==> config.mk <==
export PLATFORM = asap7
export DESIGN_NAME = wb_register_arbiter
export DESIGN_NICKNAME = d
export VERILOG_FILES = /design/src/rtl/wb_register_arbiter.sv
export SDC_FILE = /design/constraint.sdc
export NUM_CORES = 1
export LEC_CHECK = 0
export BUFFER_PORTS_ARGS = -buffer_cell BUFx2_ASAP7_75t_R
export CORE_MARGIN = 2
export CORE_UTILIZATION = 47
export CORNER = BC
export DETAILED_ROUTE_END_ITERATION = 10
export HOLD_SLACK_MARGIN = 12.0
export PLACE_DENSITY = 0.9
export SYNTH_ARGS = -nofsm -noshare
export SYNTH_HDL_FRONTEND = slang
export SYNTH_SLANG_ARGS = --single-unit
==> constraint.sdc <==
# times in ps, capacitances in fF
create_clock -name clk -period 145 [get_ports clk]
set_input_delay 21.75 -clock clk [delete_from_list [all_inputs] [get_ports clk]]
set_output_delay 21.75 -clock clk [all_outputs]
set_load 5 [all_outputs]
==> src/rtl/wb_register_arbiter.sv <==
// ============================================================================
// Module  : wb_register_arbiter
// Brief   : Round-robin Wishbone arbiter sharing one register slave port.
// Revision: 1.0 - initial release
// ============================================================================
`default_nettype none

module wb_register_arbiter #(
  parameter int NUM_MASTERS = 2,
  parameter int DATA_WIDTH  = 8,
  parameter int TIMEOUT     = 15
) (
  input  logic                              clk,
  input  logic                              reset_n,
  input  logic [NUM_MASTERS-1:0]            m_stb_i,
  input  logic [NUM_MASTERS-1:0]            m_we_i,
  input  logic [NUM_MASTERS*DATA_WIDTH-1:0] m_adr_i,
  input  logic [NUM_MASTERS*DATA_WIDTH-1:0] m_dat_i,
  output logic [DATA_WIDTH-1:0]             m_dat_o,
  output logic [NUM_MASTERS-1:0]            m_ack_o,
  output logic                              m_err_o,
  output logic                              s_stb_o,
  output logic                              s_we_o,
  output logic [DATA_WIDTH-1:0]             s_adr_wr_o,
  output logic [DATA_WIDTH-1:0]             s_adr_rd_o,
  output logic [DATA_WIDTH-1:0]             s_dat_o,
  input  logic [DATA_WIDTH-1:0]             s_dat_i,
  input  logic                              s_ack_i
);

  localparam int              PTR_W        = $clog2(NUM_MASTERS);
  localparam int              IDXW         = PTR_W + 1;
  localparam logic [IDXW-1:0] NUM_M        = IDXW'(NUM_MASTERS);
  localparam logic [7:0]      TIMEOUT_LAST = 8'(TIMEOUT - 1);

  localparam logic [1:0] IDLE = 2'd0;
  localparam logic [1:0] BUSY = 2'd1;
  localparam logic [1:0] DONE = 2'd2;

  logic [1:0]             state_q, state_d;
  logic [PTR_W-1:0]       ptr_q;
  logic [PTR_W-1:0]       grant_q;
  logic [7:0]             cnt_q;
  logic                   s_stb_q, s_we_q;
  logic [DATA_WIDTH-1:0]  s_adr_q, s_dat_q, m_dat_q;
  logic [NUM_MASTERS-1:0] m_ack_q;
  logic                   m_err_q;

  logic                   pick_vld;
  logic [PTR_W-1:0]       pick_idx;
  logic [IDXW-1:0]        rr_idx;
  logic [IDXW-1:0]        ptr_inc;
  logic [PTR_W-1:0]       ptr_next;
  logic [NUM_MASTERS-1:0] grant_onehot;
  logic                   timed_out;

  // Search upward from ptr, wrapping modulo NUM_MASTERS; first requester wins.
  always_comb begin
    pick_vld = 1'b0;
    pick_idx = '0;
    rr_idx   = '0;
    for (int k = 0; k < NUM_MASTERS; k++) begin
      rr_idx = {1'b0, ptr_q} + IDXW'(k);
      if (rr_idx >= NUM_M) rr_idx = rr_idx - NUM_M;
      if (!pick_vld && m_stb_i[rr_idx[PTR_W-1:0]]) begin
        pick_vld = 1'b1;
        pick_idx = rr_idx[PTR_W-1:0];
      end
    end
  end

  assign ptr_inc      = {1'b0, grant_q} + IDXW'(1);
  assign ptr_next     = (ptr_inc >= NUM_M) ? '0 : ptr_inc[PTR_W-1:0];
  assign grant_onehot = {{(NUM_MASTERS-1){1'b0}}, 1'b1} << grant_q;
  assign timed_out    = (cnt_q == TIMEOUT_LAST);

  always_comb begin
    state_d = state_q;
    case (state_q)
      IDLE:    if (pick_vld) state_d = BUSY;
      BUSY:    if (s_ack_i || timed_out) state_d = DONE;
      DONE:    state_d = IDLE;
      default: state_d = IDLE;
    endcase
  end

  always_ff @(posedge clk or negedge reset_n) begin
    if (!reset_n) begin
      state_q <= IDLE;
      ptr_q   <= '0;
      grant_q <= '0;
      cnt_q   <= '0;
      s_stb_q <= 1'b0;
      s_we_q  <= 1'b0;
      s_adr_q <= '0;
      s_dat_q <= '0;
      m_dat_q <= '0;
      m_ack_q <= '0;
      m_err_q <= 1'b0;
    end else begin
      state_q <= state_d;
      case (state_q)
        IDLE: begin
          if (pick_vld) begin
            grant_q <= pick_idx;
            s_stb_q <= 1'b1;
            s_we_q  <= m_we_i[pick_idx];
            s_adr_q <= m_adr_i[pick_idx*DATA_WIDTH +: DATA_WIDTH];
            s_dat_q <= m_dat_i[pick_idx*DATA_WIDTH +: DATA_WIDTH];
            cnt_q   <= '0;
          end
        end
        BUSY: begin
          cnt_q <= cnt_q + 8'd1;
          // A late ack in the timeout cycle still completes normally.
          if (s_ack_i) begin
            m_dat_q <= s_dat_i;
            m_err_q <= 1'b0;
            m_ack_q <= grant_onehot;
            s_stb_q <= 1'b0;
          end else if (timed_out) begin
            m_dat_q <= '0;
            m_err_q <= 1'b1;
            m_ack_q <= grant_onehot;
            s_stb_q <= 1'b0;
          end
        end
        DONE: begin
          m_ack_q <= '0;
          m_err_q <= 1'b0;
          cnt_q   <= '0;
          ptr_q   <= ptr_next;
        end
        default: ;
      endcase
    end
  end

  assign m_dat_o    = m_dat_q;
  assign m_ack_o    = m_ack_q;
  assign m_err_o    = m_err_q;
  assign s_stb_o    = s_stb_q;
  assign s_we_o     = s_we_q;
  assign s_adr_wr_o = s_adr_q;
  assign s_adr_rd_o = s_adr_q;
  assign s_dat_o    = s_dat_q;

endmodule

`default_nettype wire

==> results of run 1 <==
[state kept, by name (all words and copies together), names as in the netlist]
signal,count
ptr_q,1
s_stb_o,1
cnt_q,8
grant_q,1
s_adr_rd_o,8
m_dat_o,8
m_err_o,1
m_ack_o,2
state_q,2
s_we_o,1
s_dat_o,8
[report_power, final]
| part | leakage, nW | switching (mW) | total, mW | internal, mW |
|---|---|---|---|---|
| clock network | 0.589 | 0.158 | 0.263 | 0.105 |
| registers | 4.73 | 0.116 | 0.774 | 0.659 |
| logic | 25.1 | 0.966 | 1.94 | 0.976 |
[Yosys cell counts (2+ instances only)]
master / n
AO32x1: 10
OR3x1: 3
BUFx4f: 2
NOR2x1: 5
OAI21x1: 2
OR5x1: 2
BUFx2: 12
AND4x2: 3
BUFx3: 3
OR2x2: 3
OA21x2: 4
AND3x1: 9
AND2x2: 38
OR4x1: 2
OA31x2: 17
INVx1: 43
DFFASRHQNx1: 41
NAND2x1: 23
AO21x1: 15
[cell type report]
type                       count  area, µm²
fill                         267      16.50
timing repair buffer         200      16.33
multi-input combinational    143      16.05
sequential                    41      15.54
inverter                      43      1.939
tap                           62      1.808
tie                           41      1.793
clock buffer                   6     0.5978
clock inverter                 2     0.3937
[kinds of logic after synthesis]
group           count (synthesis)  synth area share, %
flops                          41                45.13
compound gates                 52                21.34
simple gates                   90                23.54
other cells                     1               0.1270
buf+inv                        61                9.865
[routing by layer]
layer	share of wire [%]	up-vias
M1	-	1215
M2	29	1666
M3	52	234
M4	13	54
M5	4.7	2
M6	0	0
M7	0	-
[worst max-delay path: cells and delay by family, from the launching register on]
family | cells | cell delay, ps
DFF | 1 | 52
and+or+nand+nor | 2 | 44
AOI/OAI and AO/OA | 1 | 21
buffers and inverters | 2 | 32
[what timing repair did]
action                                 4_1_cts  5_1_grt
endpoints found under the hold margin       45        0
setup buffers                               16       12
hold buffers                                55        0
pin swaps                                   16        7
setup endpoints to repair                   54       67
gates cloned                                 2        0
resized for setup                           19       25
[stage by stage]
step	setup TNS, ps	area (µm²)	hold slack (ps)	util (%)
floorplan	-415.4	36.70	4.847	-
global placement	-439.7	45.80	31.53	64.54
detailed placement	-419.3	45.80	32.62	64.54
CTS	-422.3	52.91	13.60	74.56
global route	-677.8	54.46	13.13	76.74
finish	-544.6	54.46	14.37	76.74
[worst max path at each step]
stage / start / to / slack, ps / depth (start not counted)
global route: state_q[1] / s_adr_rd_o[4] / -22 / 5
global placement: state_q[1] / s_dat_o[2] / -16 / 5
floorplan: cnt_q[2] / m_dat_o[0] / -20 / 4
detailed placement: cnt_q[2] / m_dat_o[0] / -17 / 4
CTS: state_q[1] / s_we_o / -15 / 5
finish: state_q[1] / s_adr_rd_o[4] / -19 / 5
==> flow_metrics.tcl, run 1 <==
set metrics [dict create \
    layout_min_cycle_time_ps 164.3 \
    ys_types 27 \
    status "finished, violations left" \
    worst_case_clock_buffer_depth 2 \
    grt_max_degree 23 \
    final_common_cell "BUFx2" \
    syn_area_per_cell_um2 0.1406 \
    drt_pre_antenna_iters 4 \
    final_hold_viol_count 0 \
    use_m4_pct 4.022 \
    slowest_delay_ps 52 \
    wl_m4_um 132 \
    chipWidth_um 12.56 \
    power.density_nw_per_um2 54730 \
    reg2reg_slack_ps -19 \
    routed_wl_um 980 \
    grt.overflow.total 0 \
    placeableCoreArea_um2 70.96 \
    timing.final.setup_violations 44 \
    layout_worst_path_cycle_share_pct 113.3 \
    critPathArrivalTime_ps 194 \
    dieHeight_um 12.56 \
    first_global_vias 3090 \
    max_slew.worst_pin.slew_ps 66.34 \
    crit_path_end_kind "flop" \
    io_buffer_count 83 \
    timing.critical_path.fanout_max 8 \
    hold_path_end "m_dat_o[5]" \
    global_route.usage.m3_pct 15.12 \
    tritoncts_clock_tree "done" \
    max_clock_freq_ghz 6.085 \
    clock_sinks 41 \
    crit_path_cell_trace "INVx1, OR3x2, BUFx6f, NAND2x1, OA31x2" \
    startpoint_type "flop" \
    layout-drive-gt1-share_pct 60.71 \
    number_of_remaining_drc_errors 0 \
    antenna_diode_count 0 \
    synth_warnings 1 \
    timing.reg2reg.worst_path_depth 5 \
    final-max-slew-violation-count 0 \
    sequential_area_share_after_synthesis_pct 45.13 \
    worst_clock_skew_ps 4.301 \
    wl_m2_um 287 \
    avgViaCountPerCell 5.894 \
    starting_utilization_of_the_core_area_pct 48.53 \
    ios 84 \
    timing.final.ws_setup_ps -19.35 \
    data_required_time_at_the_worst_endpoint_ps 174 \
    gpl.final_weighted_congestion 0.5364 \
    synthCells 245 \
    async_reset_ff_share_pct 100.0 \
    power_mw 2.980 \
    m3_wirelength_um 514 \
    num_rows 31 \
    slew_headroom_pct 79.27 \
    clock_latency_ps 41 \
    ys_ff_latch 41 \
    non_filler_cells_final 538 \
    global_route.usage.total_pct 7.097 \
    numPlacedInstances 445 \
    htree_num_levels 2 \
    r2r_end "s_adr_rd_o[4]" \
    layout_common_cells "119 x BUFx2, 77 x BUFx3, 41 x DFFASRHQNx1, 41 x TIEHIx1, 39 x INVx1" \
    setup.worst_path.class "flop to flop" \
    place_ws_ps -16.82 \
    worstHoldStart "s_dat_i[5]" \
    rsz0062_at_grt "yes" \
    vdd_ir_drop_max_uv 13080 \
    synth.top_cells.by_area "DFFASRHQNx1 45%, OA31x2 11%, AND2x2 9.7%, NAND2x1 5.8%, INVx1 5.5%" \
    worstHoldPathType "primary input to flop" \
    clk_transition_reported_paths_ps 32 \
    first_pass_grt_wire_length_mm 1.495 \
    fin_nets 522 \
    grt_util_m2_pct 12.94 \
    design.die.area_um2 157.7 \
    leak_pwr_nw 30.45 \
    ys_dominant_reg_cell "DFFASRHQNx1" \
    timing.hold.worst_path_depth 4 \
    failed_checks "negative setup slack" \
    drtAntennaViolNets 0 \
    crit_slowest_cell "DFFASRHQNx1" \
    max_cap_violations 0 \
    grt.busiest_layer "M3" \
    drt_iter0_markers 48 \
    synth_top_area_share_pct 45.13 \
    startpoint_of_the_lowest_slack_register_to_register_path "state_q[1]" \
    cts_made_buffers 5 \
    detail_route.wl_per_cell_um 1.822 \
    post-synth-top-area-cell "DFFASRHQNx1" \
    cts_root_buffer "BUFx2" \
    syn_area_um2 34.44 \
    post-dp-hpwl_um 645.7 \
    vias 3171 \
    area_growth_syn_to_layout_pct 58.13 \
]
Note: power is estimated with default switching activity, not from simulation.
==> inputs of run 2 (changes only) <==
--- a/config.mk
+++ b/config.mk
@@ -11,7 +11,7 @@
 export CORNER = BC
 export DETAILED_ROUTE_END_ITERATION = 10
 export HOLD_SLACK_MARGIN = 12.0
-export PLACE_DENSITY = 0.9
+export PLACE_DENSITY_LB_ADDON = 0.3
 export SYNTH_ARGS = -nofsm -noshare
 export SYNTH_HDL_FRONTEND = slang
 export SYNTH_SLANG_ARGS = --single-unit
==> run 2 against run 1 <==
Effect of this change:
- the flow still finishes with violations (negative setup slack)
- first-iteration DRC count grew 50%
- hold slack worse by 1.2 ps
- critical path depth is the same
- utilization decreased by 2.1 points
- count of clock-buffer cells in the layout unchanged
==> flow_metrics.tcl, run 2 (synthesis results as in run 1) <==
set metrics [dict create \
    post-dp-hpwl_um 609.3 \
    drtAntennaViolNets 0 \
    layout_min_cycle_time_ps 162.8 \
    htree_num_levels 2 \
    avgViaCountPerCell 5.743 \
    power.density_nw_per_um2 53430 \
    detail_route.wl_per_cell_um 1.645 \
    vdd_ir_drop_max_uv 11050 \
    chipWidth_um 12.56 \
    critPathArrivalTime_ps 199 \
    routed_wl_um 870 \
    final_hold_viol_count 0 \
    ios 84 \
    grt_max_degree 29 \
    slowest_delay_ps 52 \
    timing.final.setup_violations 38 \
    layout_worst_path_cycle_share_pct 112.3 \
    setup.worst_path.class "flop to flop" \
    failed_checks "negative setup slack" \
    status "finished, violations left" \
    fin_nets 514 \
    internal_power_mw 1.658 \
    layout-drive-gt1-share_pct 59.10 \
    crit_path_cell_trace "OR2x2, OR5x1, BUFx3, AND4x2, OR4x1" \
    clkPwrFrac_pct 8.3 \
    clk_transition_reported_paths_ps 26 \
    startpoint_type "flop" \
    crit_buf_inv 1 \
    layout_common_cells "133 x BUFx2, 57 x BUFx3, 41 x DFFASRHQNx1, 41 x TIEHIx1, 40 x INVx1" \
    drt_iter0_markers 72 \
    slew_headroom_pct 85.47 \
    timing.final.ws_setup_ps -17.83 \
    starting_utilization_of_the_core_area_pct 48.53 \
    gpl.final_weighted_congestion 0.5555 \
    final-max-slew-violation-count 0 \
    cts_root_buffer "BUFx2" \
    final_common_cell "BUFx2" \
    cts_made_buffers 5 \
    clock_latency_ps 39 \
    leak_pwr_nw 29.06 \
    worst_clock_skew_ps 4.188 \
    first_pass_grt_wire_length_mm 1.409 \
    max_clock_freq_ghz 6.141 \
    rsz0062_at_grt "yes" \
    tritoncts_clock_tree "done" \
    number_of_remaining_drc_errors 0 \
    max_cap_violations 0 \
    setup_total_negative_slack_ps -468.2 \
    worstHoldPathType "primary input to asynchronous set/reset pin" \
    power.share.switching_pct 41.44 \
    switching_power_mw 1.173 \
    dieHeight_um 12.56 \
    area_growth_syn_to_layout_pct 53.85 \
    first_global_vias 2917 \
    num_rows 31 \
    grt.overflow.total 0 \
    vias 3038 \
    global_route.usage.total_pct 6.618 \
    clock_sinks 41 \
    drt_pre_antenna_iters 4 \
    seq_power_share_pct 27.1 \
    utilization_pct 74.67 \
    placeableCoreArea_um2 70.96 \
    timing.critical_path.fanout_max 4 \
    crit_slowest_cell "DFFASRHQNx1" \
    crit_path_end_kind "flop" \
    comb_power_share_pct 64.6 \
    data_required_time_at_the_worst_endpoint_ps 182 \
    max_slew.worst_pin.slew_ps 46.49 \
    critical_path.top_delay_family "simple AND/OR/NAND/NOR gates" \
    design.die.area_um2 157.7 \
    worst_case_clock_buffer_depth 2 \
    io_buffer_count 83 \
    antenna_diode_count 0 \
]
==> run 2: changes by cell type in the layout (fill, tap and decap cells not counted) <==
cell	previous run	this run
AND2x2	36	37
AND2x4	2	1
BUFx12f	0	1
BUFx2	119	133
BUFx3	77	57
BUFx6f	8	5
CKINVDCx5p33	1	0
INVx1	39	40
INVx2	4	3
NAND2x1	17	20
NAND2x2	6	3
==> run 2: layer usage <==
metal  track usage, %  vias to the layer above  routed length (µm)
M7                  0                        -                   0
M6                  0                        0                   0
M5              2.739                        0                  49
M4              3.458                       56                 111
M3              13.81                      222                 431
M2              12.26                     1562                 278
M1                  -                     1198                   -
==> run 2: final timing paths <==
check                                 from             to  slack [ps]  depth (start not counted)
worst max register to register    cnt_q[2]     m_ack_o[0]         -18                          5
worst max-delay path              cnt_q[2]     m_ack_o[0]         -18                          5
min in group clk                s_dat_i[5]     m_dat_o[5]          17                          4
worst min-delay path               reset_n       cnt_q[5]          13                          4
max in group asynchronous          reset_n  s_adr_rd_o[0]         111                          4
worst min register to register  m_dat_o[5]     m_dat_o[5]          47                          2
==> run 2: final cells by class <==
cell class                 instances  area [µm²]
inverter                          43       1.925
fill                             329       17.98
clock inverter                     1     0.07290
clock buffer                       6      0.5978
tie                               41       1.793
tap                               62       1.808
sequential                        41       15.54
timing repair buffer             192       15.43
multi-input combinational        143       15.82
==> run 2: repair_timing <==
item | CTS | global route
endpoints found under the setup margin | 40 | 58
hold buffers | 54 | 0
pin swaps | 14 | 3
hold endpoints to repair | 39 | 0
resized for setup | 10 | 13
cloned | 4 | 0
setup buffers | 8 | 11
==> run 2: power by group through the flow <==
stage	sequential (mW)	clock (mW)	combinational, mW
3_3_place_gp	0.787	0	1.55
5_1_grt	0.777	0.246	1.90
6_report	0.769	0.235	1.83
4_1_cts	0.777	0.237	1.70
2_1_floorplan	0.783	0	1.21
3_5_place_dp	0.787	0	1.57
==> run 2: worst min-delay path, stage by stage <==
cell	delay, ps
BUFx2	10
BUFx2	11
BUFx2	14
BUFx6f	19
==> run 2: metrics by stage <==
| stage | hold slack, ps | setup WS [ps] | instance area, µm² | power, mW | instances |
|---|---|---|---|---|---|
| floorplan | 4.847 | -19.56 | 36.70 | 1.991 | 285 |
| global placement | 26.39 | -15.66 | 45.80 | 2.339 | 445 |
| detailed placement | 26.33 | -19.23 | 45.80 | 2.355 | 445 |
| CTS | 16.29 | -15.62 | 51.73 | 2.717 | 518 |
| global route | 16.33 | -19.57 | 52.98 | 2.922 | 529 |
| finish | 13.17 | -17.83 | 52.98 | 2.831 | 529 |
==> inputs of run 3 (changes only) <==
--- a/config.mk
+++ b/config.mk
@@ -6,8 +6,10 @@
 export NUM_CORES = 1
 export LEC_CHECK = 0
 export BUFFER_PORTS_ARGS = -buffer_cell BUFx2_ASAP7_75t_R
+export CELL_PAD_IN_SITES_DETAIL_PLACEMENT = 1
+export CELL_PAD_IN_SITES_GLOBAL_PLACEMENT = 1
 export CORE_MARGIN = 2
-export CORE_UTILIZATION = 47
+export CORE_UTILIZATION = 37
 export CORNER = BC
 export DETAILED_ROUTE_END_ITERATION = 10
 export HOLD_SLACK_MARGIN = 12.0
==> constraint.sdc (replaced) <==
# times in ps, capacitances in fF
create_clock -name clk -period 145 [get_ports clk]
set_input_delay 29 -clock clk [delete_from_list [all_inputs] [get_ports clk]]
set_output_delay 29 -clock clk [all_outputs]
set_load 5 [all_outputs]
==> run 3 against run 2 <==
Effect of this change:
- the run still ends with negative setup slack unresolved
- final cell count increased by 4.3%
- first-iteration DRC count shrank 11%
- utilization down 13 points
- routed wire length is 30% higher
- total power up 10%
- hold slack worse by 1.1 ps
- clock skew up 0.13 ps
- fmax fell by 0.48%
- sequential power hardly changed
- register-to-register slack barely moved
- die area increased by 18%
==> flow_metrics.tcl, run 3 (synthesis results as in run 1) <==
set metrics [dict create \
    timing.critical_path.fanout_max 8 \
    design.die.area_um2 186.2 \
    rsz0062_at_grt "yes" \
    layout_worst_path_cycle_share_pct 112.8 \
    place_area_um2 46.06 \
    leak_pwr_nw 31.65 \
    starting_utilization_of_the_core_area_pct 38.13 \
    grt_max_degree 28 \
    failed_checks "negative setup slack" \
    routed_wl_mm 1.127 \
    m3_wirelength_um 584 \
    first_global_vias 3110 \
    wl_m2_um 349 \
    ios 84 \
    num_rows 35 \
    worst_clock_skew_ps 4.318 \
    worst_case_clock_buffer_depth 2 \
    crit_path_end_kind "flop" \
    timing.final.ws_setup_ps -18.62 \
    final-max-slew-violation-count 0 \
    fillerInstances 728 \
    dieHeight_um 13.65 \
    max_clock_freq_ghz 6.112 \
    number_of_remaining_drc_errors 0 \
    placeableCoreArea_um2 90.32 \
    layout-drive-gt1-share_pct 62.86 \
    slowest_delay_ps 51 \
    place_ws_ps -18.47 \
    power.density_nw_per_um2 56020 \
    worstHoldPathType "primary input to flop" \
    drtAntennaViolNets 0 \
    cts_root_buffer "BUFx2" \
    max_slew.worst_pin.slew_ps 48.66 \
    post-dp-hpwl_um 677.4 \
    clock_sinks 41 \
    io_buffer_count 83 \
    data_required_time_at_the_worst_endpoint_ps 176 \
    antenna_diode_count 0 \
    crit_path_cell_trace "INVx1, OR3x2, BUFx6f, NAND2x1, OA31x2" \
    drt_iter0_markers 64 \
    first_pass_grt_wire_length_mm 1.529 \
    drt_pre_antenna_iters 4 \
    layout_min_cycle_time_ps 163.6 \
    htree_num_levels 2 \
    cts_made_buffers 5 \
    layout_common_cells "103 x BUFx2, 97 x BUFx3, 41 x DFFASRHQNx1, 41 x TIEHIx1, 38 x INVx1" \
    numPlacedInstances 454 \
    tritoncts_clock_tree "done" \
    clk_transition_reported_paths_ps 34 \
    status "finished, violations left" \
    vdd_ir_drop_max_uv 15850 \
    timing.final.setup_violations 62 \
    area_growth_syn_to_layout_pct 61.56 \
    non_filler_cells_final 552 \
    fin_nets 528 \
    highest_layer "M5" \
    slew_headroom_pct 84.79 \
    final_hold_viol_count 0 \
    avgViaCountPerCell 5.784 \
    crit_slowest_cell "DFFASRHQNx1" \
    setup.worst_path.class "flop to flop" \
    gpl.final_weighted_congestion 0.5377 \
    grt.overflow.total 0 \
    vias 3193 \
    startpoint_type "flop" \
    power_mw 3.117 \
    chipWidth_um 13.65 \
    detail_route.wl_per_cell_um 2.042 \
    global_route.usage.total_pct 6.526 \
    final_area_um2 55.64 \
    max_cap_violations 0 \
    clock_latency_ps 42 \
    final_common_cell "BUFx2" \
    wl_m4_um 138 \
    critPathArrivalTime_ps 195 \
    setup_total_negative_slack_ps -618.7 \
]
run 3: cell count changes in the layout (fill, tap and decap cells not counted), moves of 2 or more:
| cell | change |
|---|---|
| INVx2 | +2 |
| INVx1 | -2 |
| BUFx3 | +40 |
| BUFx2 | -30 |
| NAND2x2 | +9 |
| NAND2x1 | -9 |
| BUFx6f | +6 |
run 3: path summary, 6_finish.rpt:
check	start	endpoint	slack [ps]	cells past startpoint
min in group asynchronous	reset_n	ptr_q	20	4
max in group asynchronous	reset_n	s_dat_o[0]	105	4
min	m_adr_i[12]	s_adr_rd_o[4]	12	3
max	state_q[1]	s_adr_rd_o[3]	-19	5
max reg2reg	state_q[1]	s_adr_rd_o[3]	-19	5
min reg2reg	m_dat_o[7]	m_dat_o[7]	47	2
run 3: cell type report:
cell class	count	area [µm²]	share of cell area (%)
clock buffers	5	0.3645	0.6551
clock inverters	3	0.2479	0.4455
inverters	43	1.954	3.512
multi-input cells	143	16.46	29.59
flip-flops and latches	41	15.54	27.94
well taps	70	2.041	3.669
tie cells	41	1.793	3.223
repair buffers	206	17.23	30.97
run 3: through the flow:
step | hold WS, ps | util, %
after floorplan | 12.10 | -
after global placement | 34.43 | 50.99
after detailed placement | 34.65 | 50.99
after CTS | 12.02 | 58.76
after global routing | 11.25 | 61.60
final | 12.11 | 61.60
run 3: worst max-delay path, delay by kind of cell, from the launching register on:
| kind | cells | cell delay [ps] |
|---|---|---|
| flops | 1 | 51 |
| buf+inv | 2 | 32 |
| compound gates | 1 | 21 |
| simple gates | 2 | 45 |
run 3: repair_timing:
item	in CTS	in global routing
endpoints found under the hold margin	36	11
pin swaps	13	15
hold buffers	38	14
setup buffers	25	11
resized for setup	59	12
gates cloned	2	0
endpoints found under the setup margin	77	76
run 3: report_power, final:
part	switching, mW	internal (mW)
Clock	0.162	0.0615
Combinational	1.03	1.09
Sequential	0.110	0.659
Total	1.30	1.81
run 3: layer usage:
layer	global-route usage (%)	vias up
M1	-	1227
M2	11.56	1714
M3	13.74	197
M4	4.329	55
M5	2.240	0
M6	0	0
M7	0	-
